[src/rtl/decoder_pkg.sv]
// Shared definitions for the instruction decoder queue: opcode encodings,
// default field widths and the default decoded-word layout.
package decoder_pkg;

    // Default field widths; the decoder parameters default to these.
    localparam int unsigned DEC_OPCODE_W = 4;
    localparam int unsigned DEC_REG_W    = 14;
    localparam int unsigned DEC_DATA_W   = 32;
    localparam int unsigned DEC_SPRITE_W = 5;

    // Opcode encodings seen on dataA[OPCODE_W-1:0].
    localparam logic [3:0] OP_SET_POS       = 4'h0;
    localparam logic [3:0] OP_WR_SPRITE_MEM = 4'h1;
    localparam logic [3:0] OP_SET_BG        = 4'h3;
    localparam logic [3:0] OP_IDLE          = 4'hF;

    // Decoded word as stored in the FIFO, at the default widths.
    typedef struct packed {
        logic [DEC_OPCODE_W-1:0] opcode;
        logic [DEC_REG_W-1:0]    register;
        logic [DEC_DATA_W-1:0]   data;
    } decoded_word_t;

endpackage

[src/rtl/instr_decoder_queue_sync_fifo.sv]
// sync_fifo: single-clock FIFO with registered pointers and occupancy level.
// Pushes while full and pops while empty are ignored. DEPTH must be a power
// of two so the pointers wrap naturally.
module sync_fifo
    import decoder_pkg::*;
#(
    parameter int unsigned WIDTH = 8,
    parameter int unsigned DEPTH = 8
) (
    input  logic                     clk,
    input  logic                     reset,
    input  logic                     push_i,
    input  logic [WIDTH-1:0]         wdata_i,
    input  logic                     pop_i,
    output logic [WIDTH-1:0]         rdata_o,
    output logic                     full_o,
    output logic                     empty_o,
    output logic [$clog2(DEPTH):0]   level_o
);

    localparam int unsigned AW = $clog2(DEPTH);
    localparam int unsigned LW = AW + 1;

    logic [WIDTH-1:0] mem_q [DEPTH];
    logic [AW-1:0]    wr_ptr_q, wr_ptr_d;
    logic [AW-1:0]    rd_ptr_q, rd_ptr_d;
    logic [LW-1:0]    level_q, level_d;
    logic             do_push;
    logic             do_pop;

    assign full_o  = (level_q == LW'(DEPTH));
    assign empty_o = (level_q == '0);
    assign do_push = push_i & ~full_o;
    assign do_pop  = pop_i & ~empty_o;
    assign rdata_o = mem_q[rd_ptr_q];
    assign level_o = level_q;

    // Next pointer and level values from the qualified push/pop.
    always_comb begin
        wr_ptr_d = wr_ptr_q;
        rd_ptr_d = rd_ptr_q;
        level_d  = level_q;
        if (do_push) begin
            wr_ptr_d = wr_ptr_q + AW'(1);
        end
        if (do_pop) begin
            rd_ptr_d = rd_ptr_q + AW'(1);
        end
        case ({do_push, do_pop})
            2'b10:   level_d = level_q + LW'(1);
            2'b01:   level_d = level_q - LW'(1);
            default: level_d = level_q;
        endcase
    end

    // Pointer and level registers; reset empties the FIFO.
    always_ff @(posedge clk) begin
        if (reset) begin
            wr_ptr_q <= '0;
            rd_ptr_q <= '0;
            level_q  <= '0;
        end else begin
            wr_ptr_q <= wr_ptr_d;
            rd_ptr_q <= rd_ptr_d;
            level_q  <= level_d;
        end
    end

    // Storage array; contents need no reset since the level gates reads.
    always_ff @(posedge clk) begin
        if (do_push) begin
            mem_q[wr_ptr_q] <= wdata_i;
        end
    end

endmodule

[src/rtl/instr_decoder_queue.sv]
// instr_decoder_queue: decodes host instruction words, filters illegal
// opcodes, buffers decoded words in a FIFO and presents them through a
// registered valid/ready output stage.
// Optional feature macro: DECODER_ERR_CNT_EN adds the err_count port and a
// saturating illegal-opcode counter.
module instr_decoder_queue
    import decoder_pkg::*;
#(
    parameter int unsigned OPCODE_W = DEC_OPCODE_W,
    parameter int unsigned REG_W    = DEC_REG_W,
    parameter int unsigned DATA_W   = DEC_DATA_W,
    parameter int unsigned SPRITE_W = DEC_SPRITE_W,
    parameter int unsigned DEPTH    = 8
) (
    input  logic                     clk,
    input  logic                     reset,
    input  logic                     instr_valid,
    output logic                     instr_ready,
    input  logic [31:0]              dataA,
    input  logic [DATA_W-1:0]        dataB,
    output logic                     out_valid,
    input  logic                     out_ready,
    output logic [OPCODE_W-1:0]      out_opcode,
    output logic [REG_W-1:0]         out_register,
    output logic [DATA_W-1:0]        out_data,
    output logic [$clog2(DEPTH):0]   fifo_level,
    output logic                     overflow
`ifdef DECODER_ERR_CNT_EN
    ,
    output logic [7:0]               err_count
`endif
);

    localparam int unsigned LVL_W  = $clog2(DEPTH) + 1;
    localparam int unsigned WORD_W = OPCODE_W + REG_W + DATA_W;

    typedef struct packed {
        logic [OPCODE_W-1:0] opcode;
        logic [REG_W-1:0]    register;
        logic [DATA_W-1:0]   data;
    } word_t;

    logic             accept;
    logic             legal;
    logic             push;
    logic             pop;
    logic             load;
    logic             fifo_full;
    logic             fifo_empty;
    logic [LVL_W-1:0] fifo_lvl;
    word_t            dec_word;
    word_t            head_word;
    word_t            out_q, out_d;
    logic             out_valid_q, out_valid_d;
    logic             overflow_q, overflow_d;
    logic             unused_dataa;

    assign unused_dataa = ^dataA;

    assign instr_ready = ~fifo_full;
    assign accept      = instr_valid & instr_ready;
    assign push        = accept & legal;

    // Field extraction by opcode; anything unlisted is flagged illegal.
    always_comb begin
        legal           = 1'b0;
        dec_word        = '0;
        dec_word.opcode = dataA[OPCODE_W-1:0];
        dec_word.data   = dataB;
        case (dataA[OPCODE_W-1:0])
            OPCODE_W'(OP_SET_POS): begin
                legal             = 1'b1;
                dec_word.register = REG_W'(dataA[4 +: SPRITE_W]);
            end
            OPCODE_W'(OP_WR_SPRITE_MEM): begin
                legal             = 1'b1;
                dec_word.register = dataA[4 +: REG_W];
            end
            OPCODE_W'(OP_SET_BG): begin
                legal             = 1'b1;
                dec_word.register = '0;
            end
            default: begin
                legal = 1'b0;
            end
        endcase
    end

    sync_fifo #(
        .WIDTH (WORD_W),
        .DEPTH (DEPTH)
    ) u_fifo (
        .clk     (clk),
        .reset   (reset),
        .push_i  (push),
        .wdata_i (dec_word),
        .pop_i   (pop),
        .rdata_o (head_word),
        .full_o  (fifo_full),
        .empty_o (fifo_empty),
        .level_o (fifo_lvl)
    );

    // The output register refills whenever it is empty or being consumed;
    // the FIFO is popped only when it actually has a word to hand over.
    assign load = ~out_valid_q | out_ready;
    assign pop  = load & ~fifo_empty;

    // Output stage and sticky overflow next-state.
    always_comb begin
        out_d       = out_q;
        out_valid_d = out_valid_q;
        overflow_d  = overflow_q | (instr_valid & ~instr_ready);
        if (load) begin
            out_valid_d = ~fifo_empty;
            if (!fifo_empty) begin
                out_d = head_word;
            end
        end
    end

    // Output stage and overflow registers.
    always_ff @(posedge clk) begin
        if (reset) begin
            out_q       <= '0;
            out_valid_q <= 1'b0;
            overflow_q  <= 1'b0;
        end else begin
            out_q       <= out_d;
            out_valid_q <= out_valid_d;
            overflow_q  <= overflow_d;
        end
    end

    assign out_valid    = out_valid_q;
    assign out_opcode   = out_valid_q ? out_q.opcode : OPCODE_W'(OP_IDLE);
    assign out_register = out_q.register;
    assign out_data     = out_q.data;
    assign fifo_level   = fifo_lvl;
    assign overflow     = overflow_q;

`ifdef DECODER_ERR_CNT_EN
    logic [7:0] err_q, err_d;

    // Illegal accepted opcodes, saturating at 255.
    always_comb begin
        err_d = err_q;
        if (accept && !legal && (err_q != 8'hFF)) begin
            err_d = err_q + 8'd1;
        end
    end

    // Error counter register.
    always_ff @(posedge clk) begin
        if (reset) begin
            err_q <= '0;
        end else begin
            err_q <= err_d;
        end
    end

    assign err_count = err_q;
`else
    // Illegal opcodes complete the handshake and are dropped without record.
`endif

endmodule

[config.mk]
export PLATFORM = asap7
export DESIGN_NAME = instr_decoder_queue
export DESIGN_NICKNAME = d
export VERILOG_FILES = /design/src/rtl/decoder_pkg.sv /design/src/rtl/instr_decoder_queue_sync_fifo.sv /design/src/rtl/instr_decoder_queue.sv
export SDC_FILE = /design/constraint.sdc
export NUM_CORES = 1
export LEC_CHECK = 0
export BUFFER_PORTS_ARGS = -buffer_cell BUFx2_ASAP7_75t_R
export CAP_MARGIN = 20
export CORE_MARGIN = 1
export CORE_UTILIZATION = 60
export CORNER = BC
export CTS_CLUSTER_DIAMETER = 8
export CTS_CLUSTER_SIZE = 24
export DETAILED_ROUTE_END_ITERATION = 8
export PLACE_DENSITY_LB_ADDON = 0.1
export SLEW_MARGIN = 15
export SYNTH_ARGS = -nofsm -noshare
export SYNTH_HDL_FRONTEND = slang
export SYNTH_SLANG_ARGS = --single-unit
export TNS_END_PERCENT = 50
[constraint.sdc]
# times in ps, capacitances in fF
create_clock -name clk -period 300 [get_ports clk]
set_input_delay 60 -clock clk [delete_from_list [all_inputs] [get_ports clk]]
set_output_delay 60 -clock clk [all_outputs]
set_load 0.5 [all_outputs]
# Word level (Yosys, flattened, before mapping)
# Memories as Yosys holds them, arrays and structs flattened. A register that Yosys moved wholly into a read port is not among the register bits.
# Index checks and enable logic that the tools add are counted.
totals:
  output_inout_bits: 57
  ff_bits: 12
  mem_bits_rw: 400
  memories: 1
op_classes:
  add_sub_neg: 4
  n_mux: 6
  reduce_logical: 5
  bitwise: 11
  n_eq_ne: 5
mem_list:
  columns: ["memory", "words", "width", "rd", "rd_clocked_by_memory_dff", "write_ports", "line", "rtl"]
  rows:
  - ["u_fifo.mem_q", 8, 50, 1, 1, 1, "instr_decoder_queue_sync_fifo.sv:24", "logic [WIDTH-1:0] mem_q [DEPTH];"]
op_table:
  columns: ["op", "n"]
  rows:
  - ["one-hot mux 14 bit (2 select lines)", 1]
  - ["zero test 4 bit", 2]
  - ["one-hot mux 4 bit (2 select lines)", 1]
  - ["adder 3 x 1 -> 3 bit, second input constant", 2]
  - ["AND 1 bit", 6]
  - ["adder 4 x 1 -> 4 bit, second input constant", 1]
  - ["equality test 4 x 1 -> 1 bit, second input constant", 1]
  - ["equality test 4 x 2 -> 1 bit, second input constant", 1]
  - ["equality test 4 bit, second input constant", 1]
  - ["2-to-1 mux 4 bit", 1]
  - ["subtractor 4 x 1 -> 4 bit, second input constant", 1]
  - ["2-to-1 mux 1 bit", 3]
  - ["inverter 1 bit", 3]
  - ["OR reduction 3 bit", 1]
  - ["equality test 2 x 1 -> 1 bit, second input constant", 1]
  - ["equality test 2 bit, second input constant", 1]
  - ["bitwise OR 1 bit", 2]
  - ["AND reduction 2 bit", 1]
  - ["nonzero test 2 bit", 1]

# Longest topological paths before layout
# Gate-level depths: netlist of the first run.
depth:
  ltp_word: 7
  depth_mapped: 12

# Modules after synthesis
# From an unflattened synthesis of the first run, not the netlist that was laid out.
hier_totals:
  hier_cells: 2503
  hier_area_um2: 329.727
modules_own_cells:
  columns: ["module", "cells_per_inst", "instances", "area_per_inst_um2"]
  rows:
  - ["sync_fifo", 2200, 1, 294.064]
  - ["instr_decoder_queue", 303, 1, 35.663]

# Least setup slack after synthesis of the first run
# No wires, ideal clock.
synth_path:
  path_kind: "input to register"
  startpoint: "in dataA[0]"
  endpoint: "reg u_fifo.level_q[2], in the netlist u_fifo.level_o[2]"
  slack_ps: 49.9
  t_arrival_ps: 235.7
  required_ps: 285.6
  path_stages: 11
  cell_sequence: "BUFx2 OA211x2 BUFx3 AND2x2 NOR2x1 FAx1 INVx1 OA21x2 AND3x1 OR3x1 AOI21x1"
synth_via:
  elab_chain_len: 7
  elab_cells_between_ends: 11
  cone_classes: "eq/ne (4); mux (2); bitwise (2); reduce/logical (3)"
synth_lines:
  columns: ["element", "line", "rtl"]
  rows:
  - ["from (decl)", "instr_decoder_queue.sv:19", "input logic [31:0] dataA,"]
  - ["equality test 4 x 2 -> 1 bit, or another cell as far along", "instr_decoder_queue.sv:70", "case (dataA[OPCODE_W-1:0])"]
  - ["OR reduction 3 bit (no source line) (*)", null, null]
  - ["2-to-1 mux 1 bit (*)", "instr_decoder_queue.sv:70", null]
  - ["AND 1 bit (*)", "instr_decoder_queue.sv:62", "assign push = accept & legal;"]
  - ["AND 1 bit (*)", "instr_decoder_queue_sync_fifo.sv:33", "assign do_push = push_i & ~full_o;"]
  - ["equality test 2 x 1 -> 1 bit or equality test 2 bit (tied branches)", "instr_decoder_queue_sync_fifo.sv:49", "case ({do_push, do_pop})"]
  - ["one-hot mux 4 bit (2 select lines) or nonzero test 2 bit (tied branches)", null, null]
  - ["to (signal assigned)", "instr_decoder_queue_sync_fifo.sv:65", "level_q <= level_d;"]
  - ["to (decl)", "instr_decoder_queue_sync_fifo.sv:27", "logic [LW-1:0] level_q, level_d;"]
# Mark *: on every way between the ends. The rest lies on a longest branch, timed or not.
# A chain may end at the register's enable or synchronous reset.

# Final worst setup path of the first run
layout_path:
  startpoint: "reg u_fifo.level_q[0], in the netlist u_fifo.level_o[0]"
  endpoint: "out instr_ready"
layout_via:
  elab_chain_len: 2
layout_lines:
  columns: ["element", "line", "rtl"]
  rows:
  - ["equality test 4 bit", "instr_decoder_queue_sync_fifo.sv:31", "assign full_o = (level_q == LW'(DEPTH));"]
  - ["inverter 1 bit", "instr_decoder_queue.sv:60", "assign instr_ready = ~fifo_full;"]
  - ["to (decl)", "instr_decoder_queue.sv:18", "output logic instr_ready,"]
# No other way between the ends.

==> results of run 1 <==
-- placed cells by master (no fill, tap or decap), types with 3 or more instances in the layout --
cell type / synthesis / routed
AND3x1: 20 / 20
OA21x2: 3 / 3
AO21x2: 80 / 80
OR4x1: 50 / 50
BUFx16f: 0 / 27
INVx1: 314 / 314
INVx6: 0 / 5
BUFx3: 19 / 30
BUFx12: 0 / 3
DFFHQNx1: 462 / 461
AND5x2: 0 / 6
INVx5: 0 / 5
AO21x1: 356 / 356
XNOR2x2: 3 / 3
CKINVDCx5p33: 0 / 3
OAI21x1: 4 / 4
NOR2x1: 369 / 369
OA211x2: 202 / 202
BUFx8: 0 / 3
AND2x2: 50 / 50
BUFx6f: 31 / 25
OR3x1: 54 / 54
BUFx2: 165 / 131
NAND2x1: 205 / 205
-- kinds of logic (layout without fill, tap and decap cells) --
kind of cell,count (synthesis),in the layout
buf+inv,536,555
xor+xnor,4,4
compound gates,649,649
fa+ha+maj,1,1
simple gates,763,763
flops,462,462
-- flip-flops by register name, summed over array words and instances (netlist names) --
| register | flops |
|---|---|
| out_q | 4 |
| u_fifo.wr_ptr_q | 3 |
| u_fifo.mem_q | 400 |
| out_register | 14 |
| u_fifo.rd_ptr_q | 3 |
| overflow | 1 |
| out_valid | 1 |
| u_fifo.level_o | 4 |
| out_data | 32 |
-- path summary, 6_finish.rpt --
kind | start | end | slack [ps]
hold reg to reg | u_fifo.mem_q[3][49] | u_fifo.mem_q[3][49] | 37
setup / recovery | u_fifo.level_o[0] | instr_ready | 18
setup reg to reg | u_fifo.level_o[0] | u_fifo.level_o[2] | 35
hold / removal | dataB[27] | u_fifo.mem_q[6][27] | 4
-- layer usage --
layer	up-vias	global-route usage (%)	share of wire, %	routed length (um)
M1	7779	-	-	-
M2	10500	29.7	42	2420
M3	918	23.3	47	2730
M4	104	2.01	9.5	552
M5	0	1.68	1.7	98
M6	0	0	0	0
M7	-	0	0	0
-- timing repair --
action,4_1_cts,5_1_grt
gates resized for setup,0,0
hold buffers,18,2
endpoints found under the hold margin,80,5
setup buffers,0,0
-- power by group through the flow --
stage	Clock (W)	Sequential [W]	Combinational (W)
floorplan	0	0.00310	0.00169
global placement	0	0.00315	0.00190
detailed placement	0	0.00316	0.00191
CTS	0.00207	0.00308	0.00192
global route	0.00214	0.00309	0.00201
finish	0.00205	0.00307	0.00191
-- metrics by stage --
| stage | total power [W] | setup slack, ps | hold WS [ps] |
|---|---|---|---|
| floorplan | 0.00480 | 49.9 | 35.8 |
| global placement | 0.00505 | 26.7 | 37.0 |
| detailed placement | 0.00506 | 24.7 | 37.0 |
| CTS | 0.00706 | 14.8 | 0.745 |
| global route | 0.00723 | 11.4 | 0.102 |
| finish | 0.00704 | 17.7 | 3.96 |
-- critical path, cell delays in order, from the launching register on --
cell and delay, ps:
DFFHQNx1 52, AND3x2 33, AND2x4 18, INVx2 16, BUFx2 21
-- layout make-up --
class                           count  area share, %
Timing Repair Buffer              185           4.96
Clock buffer                       36           3.41
Tap cell                          164           1.51
Inverter                          316           4.37
Multi-Input combinational cell   1417           42.2
Sequential cell                   462           42.4
Clock inverter                     18           1.14
==> impl_metrics.yaml, run 1 <==
run_status:
  status: "finished clean"
grt:
  grt-ovfl-total: 0
  grt_pass1_vias: 17600
  grtUsageTotal_pct: 11.7
  grt_start_max_net_pins: 55
  grt_pass1_wl_um: 8990
sta:
  min_period_ps: 282
  setup_tns_ps: 0
  worst_pin_slew_ps: 105
  final_max_slew_viol_count: 0
  finalClockSkew_ps: 11.3
  rsz0062_at_grt: "false"
  relSlewSlack_pct: 67.3
  fmax_mhz: 3540
  hold_violations: 0
  fin_crit_sh_pct: 94.1
  setup_viol: 0
logic_synthesis:
  synth_comb_area_leader: "simple AND/OR/NAND/NOR gates"
  synth-simple-area-share_pct: 22.5
  synthTopCellsByCount: "DFFHQNx1 (462), NOR2x1 (369), AO21x1 (356)"
  synth-xor-area-share_pct: 0.213
  synthFlopType: "DFFHQNx1"
  yosys_warnings: 1
  synth_top_area_cell: "DFFHQNx1"
  ys_seq_elements: 462
  synth_compound_area_share_pct: 21.4
  syn_area_um2: 301
  syn_avg_cell_area_um2: 0.125
  yosys.area_share.adder_pct: 0.0678
  synth.most_common_cell: "DFFHQNx1"
  synth.distinct_cells: 33
  synth_top_area_share_pct: 44.8
  async_flop_share_pct: 0
  syn-instance-count: 2415
  syn-num-nets: 2484
  ys_seq_area_share_pct: 44.8
  synth.top_cells.by_area: "DFFHQNx1 (45%), NOR2x1 (11%), AO21x1 (10%)"
job:
  maxCapViolCount: 0
clock_tree:
  cts_buffer_depth: 3
  cts_sinks: 462
  cts_root_buffer: "BUFx8"
  clk_pin_slew_ps: 16
  cts_tree: "done"
  cts_max_level: 1
  cts_buffers: 30
  clk_latency_ps: 81
cells_and_area:
  fillerInstances: 2637
  area_growth_pct: 5.55
  multiInputGateArea_um2: 134
  design_area_um2: 318
  final_util_pct: 64.2
  fin_nets: 2481
  diodes: 0
  drive_gt1_share_pct: 24.4
  stdcell_count: 2598
  seq_area_um2: 135
route:
  dr_total_vias: 19300
  drt_wl_total_um: 5800
  wl_per_cell_um: 2.23
  drc: 0
  dr.pass1.iters: 4
  drtIter0Drc: 578
  drtAntennaViolNets: 0
  vias_per_cell: 7.41
floorplanning:
  start_util_pct: 60.8
  rows: 82
  die_w_um: 24.4
  dieArea_um2: 595
  fp.dieH_um: 24.4
  fp.coreArea_um2: 495
  pin_count: 125
placed_design:
  io_buffers: 110
  dp.cells: 2524
  place_area_um2: 302
  gp_congestion: 0.556
  dp_hpwl_um: 3410
critical_path:
  reg2regPathDepth: 9
  crit_type: "flop to primary output"
  critical_path_arrival_ps: 222
  critPathCaptureType: "primary output"
  crit_path_max_fanout: 12
  cp-start-kind: "flop"
  required_ps: 240
hold_path:
  hold_class: "input pin to flop"
  hold_depth: 2
power_and_ir_drop:
  comb_power_share_pct: 27.2
  pwr-share-seq_pct: 43.6
  p_sw_share_pct: 30.1
  p_per_area_mw_per_mm2: 22200
  p_clk_share_pct: 29.2
  power.leakage_nw: 216
  irDropWorstVdd_mv: 9.20
  power.internal_w: 0.00492
  switchingPower_w: 0.00212
No activity file was read; power rests on OpenSTA's default activity.
==> inputs of run 2 (changes only) <==
--- a/config.mk
+++ b/config.mk
@@ -7,13 +7,13 @@
 export LEC_CHECK = 0
 export BUFFER_PORTS_ARGS = -buffer_cell BUFx2_ASAP7_75t_R
 export CAP_MARGIN = 20
-export CORE_MARGIN = 1
+export CORE_MARGIN = 0.5
 export CORE_UTILIZATION = 60
 export CORNER = BC
 export CTS_CLUSTER_DIAMETER = 8
 export CTS_CLUSTER_SIZE = 24
 export DETAILED_ROUTE_END_ITERATION = 8
-export PLACE_DENSITY_LB_ADDON = 0.1
+export PLACE_DENSITY = 0.76
 export SLEW_MARGIN = 15
 export SYNTH_ARGS = -nofsm -noshare
 export SYNTH_HDL_FRONTEND = slang
==> impl_metrics.yaml, run 2 (synthesis gave the netlist of run 1 again) <==
floorplanning:
  rows: 82
  dieArea_um2: 547
  pin_count: 125
  die_w_um: 23.4
  fp.coreArea_um2: 494
  start_util_pct: 60.9
  fp.dieH_um: 23.4
sta:
  relSlewSlack_pct: 59.8
  fin_crit_sh_pct: 92.4
  setup_viol: 0
  finalClockSkew_ps: 8.58
  min_period_ps: 277
  setup_tns_ps: 0
  hold_violations: 0
  fmax_mhz: 3610
  final_max_slew_viol_count: 0
  worst_pin_slew_ps: 129
  rsz0062_at_grt: "false"
  setup_ws_ps: 22.9
critical_path:
  cp_cell_sequence: "AND3x2 -> AND2x4 -> INVx2 -> BUFx2"
  critPathLaunch: "u_fifo.level_o[0]"
  worst_path_dominant_cell_family: "flip-flops"
  crit_type: "flop to primary output"
  critPathBufInv: 2
  rrSetupSlack_ps: 40
  reg2regPathDepth: 9
  cpPeakStageDelay_ps: 52
  crit_path_max_fanout: 12
  rr_endpoint: "u_fifo.level_o[2]"
  cp-start-kind: "flop"
  critical_path_arrival_ps: 217
  required_ps: 240
  worst_path_max_delay_cell: "DFFHQNx1"
  rr_startpoint: "u_fifo.level_o[0]"
  critPathCaptureType: "primary output"
grt:
  grt_pass1_vias: 17600
  grt-ovfl-total: 0
  grt_pass1_wl_um: 8930
  grt_start_max_net_pins: 97
  grtUsageTotal_pct: 12.3
route:
  drt_wl_total_um: 5700
  drtAntennaViolNets: 0
  dr.pass1.iters: 4
  dr_total_vias: 19400
  drtIter0Drc: 457
  m3_length_um: 2670
  wirelength_m2_um: 2290
  routed-wl-m4_um: 646
  wl_per_cell_um: 2.21
  drc: 0
  vias_per_cell: 7.54
cells_and_area:
  largest_reg_flops: 400
  fin_nets: 2461
  fillerInstances: 2559
  final_util_pct: 63.8
  final_cell_mix: "DFFHQNx1 (461), NOR2x1 (369), AO21x1 (356), INVx1 (314), NAND2x1 (205)"
  drive_gt1_share_pct: 23.7
  layout_commonest_cell: "DFFHQNx1"
  area_growth_pct: 4.71
  stdcell_count: 2575
  largest_register: "u_fifo.mem_q"
  diodes: 0
power_and_ir_drop:
  power_w: 0.00688
  irDropWorstVdd_mv: 9.74
  power.leakage_nw: 215
  p_per_area_mw_per_mm2: 21800
clock_tree:
  hold_buffers: 0
  cts_buffer_depth: 3
  post_cts_resized: 0
  cts_root_buffer: "BUFx8"
  clk_pin_slew_ps: 15
  cts_buffers: 28
  cts_tree: "done"
  cts_sinks: 462
  cts_setup_buffers: 0
  cts_max_level: 1
  clk_latency_ps: 76
placed_design:
  dp.cells: 2525
  dp_hpwl_um: 3380
  place_ws_ps: 26.0
  io_buffers: 110
  gp_congestion: 0.544
hold_path:
  hold_depth: 2
  hold_class: "input pin to flop"
  worstHoldStart: "dataB[9]"
  hold_end: "u_fifo.mem_q[3][9]"
run_status:
  status: "finished clean"
job:
  maxCapViolCount: 0
-- run 2: cell count changes in the layout (fill, tap and decap cells not counted) --
cell          delta
BUFx3            -3
INVx3            +1
INVx6            -1
BUFx12           -2
BUFx2           -18
INVx8            +2
BUFx16f          -1
BUFx6f           +3
CKINVDCx5p33     -2
INVx5            -2
-- run 2: worst max path at each step --
stage | cells after the start | to
2_1_floorplan | 11 | u_fifo.level_o[2]
3_3_place_gp | 8 | u_fifo.mem_q[2][21]
3_5_place_dp | 8 | u_fifo.mem_q[2][25]
4_1_cts | 4 | instr_ready
5_1_grt | 4 | instr_ready
6_report | 4 | instr_ready
-- run 2: stage by stage --
stage,instance area [um2],hold slack (ps)
after global routing,315,0.175
after CTS,315,0.900
final,315,4.08
after global placement,302,37.0
after detailed placement,302,37.0
after floorplan,301,35.8
-- run 2: area by class of cell --
type / instances / area [um2] / share of cell area, %
Sequential cell: 462 / 135 / 42.8
Timing Repair Buffer: 167 / 15.0 / 4.75
Clock inverter: 16 / 3.02 / 0.958
Clock buffer: 33 / 9.68 / 3.07
Multi-Input combinational cell: 1417 / 134 / 42.5
Inverter: 316 / 13.9 / 4.41
Tap cell: 164 / 4.78 / 1.52
-- run 2: metal layers --
metal | vias to the layer above | GRT usage, % | share of wire, %
M1 | 7736 | - | -
M2 | 10500 | 31.6 | 40
M3 | 1071 | 24.7 | 47
M4 | 108 | 2.29 | 11
M5 | 0 | 1.64 | 1.7
M6 | 0 | 0 | 0
M7 | - | 0 | 0
-- run 2: power by group --
part / total, W / switching [W] / internal [W]
combinational: 0.00193 / 0.000938 / 0.000989
clock: 0.00189 / 0.000923 / 0.000972
sequential: 0.00306 / 0.000232 / 0.00283
==> inputs of run 3 (changes only) <==
--- a/config.mk
+++ b/config.mk
@@ -5,15 +5,15 @@
 export SDC_FILE = /design/constraint.sdc
 export NUM_CORES = 1
 export LEC_CHECK = 0
-export BUFFER_PORTS_ARGS = -buffer_cell BUFx2_ASAP7_75t_R
 export CAP_MARGIN = 20
 export CORE_MARGIN = 0.5
-export CORE_UTILIZATION = 60
+export CORE_UTILIZATION = 63
 export CORNER = BC
 export CTS_CLUSTER_DIAMETER = 8
 export CTS_CLUSTER_SIZE = 24
 export DETAILED_ROUTE_END_ITERATION = 8
-export PLACE_DENSITY = 0.76
+export DONT_BUFFER_PORTS = 1
+export PLACE_DENSITY = 0.77
 export SLEW_MARGIN = 15
 export SYNTH_ARGS = -nofsm -noshare
 export SYNTH_HDL_FRONTEND = slang
==> impl_metrics.yaml, run 3 (synthesis gave the netlist of run 1 again) <==
run_status:
  status: "finished clean"
floorplanning:
  start_util_pct: 64.0
  fp.dieH_um: 22.9
  rows: 80
  pin_count: 125
  die_w_um: 22.9
  dieArea_um2: 522
  fp.coreArea_um2: 470
clock_tree:
  hold_buffers: 39
  cts_root_buffer: "BUFx8"
  cts_setup_buffers: 0
  cts_buffer_depth: 3
  cts_max_level: 1
  cts_buffers: 29
  clk_pin_slew_ps: 16
  clk_latency_ps: 79
  post_cts_resized: 0
  cts_sinks: 462
  cts_tree: "done"
critical_path:
  rr_startpoint: "u_fifo.level_o[2]"
  rr_endpoint: "u_fifo.mem_q[6][2]"
  critical_path_arrival_ps: 334
  rrSetupSlack_ps: 36
  critPathCaptureType: "flop"
  reg2regPathDepth: 7
  crit_path_end: "u_fifo.mem_q[6][2]"
  cp-start-kind: "flop"
  crit_path_max_fanout: 19
  crit_type: "flop to flop"
  critPathLaunch: "u_fifo.level_o[2]"
  required_ps: 370
job:
  maxCapViolCount: 0
power_and_ir_drop:
  p_per_area_mw_per_mm2: 21900
  power.leakage_nw: 213
  irDropWorstVdd_mv: 12.1
route:
  drtAntennaViolNets: 0
  drc: 0
  wl_per_cell_um: 2.27
  drt_wl_total_um: 5680
  dr.pass1.iters: 4
  vias_per_cell: 7.63
  dr_total_vias: 19100
  drtIter0Drc: 478
hold_path:
  hold_class: "input pin to flop"
  worstHoldStart: "dataB[15]"
cells_and_area:
  largest_register: "u_fifo.mem_q"
  diodes: 0
  largest_reg_flops: 400
  drive_gt1_share_pct: 21.5
  area_growth_pct: 3.55
  layout_commonest_cell: "DFFHQNx1"
  final_util_pct: 66.3
  fin_nets: 2394
  final_cell_mix: "DFFHQNx1 (461), NOR2x1 (369), AO21x1 (356), INVx1 (314), NAND2x1 (205)"
placed_design:
  io_buffers: 0
  gp_congestion: 0.559
  dp_hpwl_um: 3440
sta:
  min_period_ps: 264
  rsz0062_at_grt: "false"
  relSlewSlack_pct: 63.4
  worst_pin_slew_ps: 117
  hold_violations: 0
  finalClockSkew_ps: 9.73
  setup_viol: 0
  whs_ps: 1.43
  setup_tns_ps: 0
  fmax_mhz: 3790
  final_max_slew_viol_count: 0
  fin_crit_sh_pct: 88.1
grt:
  grt-ovfl-total: 0
  grt_pass1_vias: 17200
  grt_start_max_net_pins: 83
  grt_pass1_wl_um: 8830
  grtUsageTotal_pct: 12.8
run 3: area by class of cell:
cell class              count  area [um2]
well taps                 160        4.67
flip-flops and latches    462         135
inverters                 316        13.9
multi-input cells        1417         134
clock buffers              33        9.97
repair buffers             99        10.2
fillers                  2375         158
clock inverters            17        4.08
run 3: metrics by stage:
step	power [W]	instance area, um2	cells	worst slack, ps
floorplan	0.00480	301	2415	49.9
global placement	0.00487	295	2414	42.4
detailed placement	0.00489	295	2414	42.5
CTS	0.00683	312	2503	37.5
global route	0.00699	312	2504	30.8
finish	0.00682	312	2504	35.8
run 3: worst max-delay path, cell delays in order, from the launching register on:
cell and delay [ps]:
DFFHQNx1 52, AND3x2 26, AND2x4 17, INVx2 19, AND5x2 67, BUFx6f 31
NOR2x1 10, AO21x1 16
run 3: worst min path at each step:
stage                                to  cells after the start
finish              u_fifo.mem_q[0][15]                      2
global route        u_fifo.mem_q[2][13]                      2
CTS                           out_valid                      3
detailed placement  u_fifo.mem_q[6][48]                      1
global placement    u_fifo.mem_q[6][48]                      1
floorplan           u_fifo.mem_q[2][48]                      1
run 3: routing by layer:
layer  global-route usage [%]  routed length, um  vias up
M1                          -                  -     7602
M2                       32.7               2220    10300
M3                       25.2               2650     1097
M4                       2.75                685      118
M5                       2.03                119        0
M6                          0                  0        0
M7                          0                  0        -
run 3: power by group:
group	switching (W)	total, W	leakage, nW	internal, W
combinational	0.000894	0.00178	136	0.000889
clock	0.000957	0.00197	12.1	0.00102
sequential	0.000233	0.00306	64.2	0.00283
total	0.00208	0.00682	213	0.00474
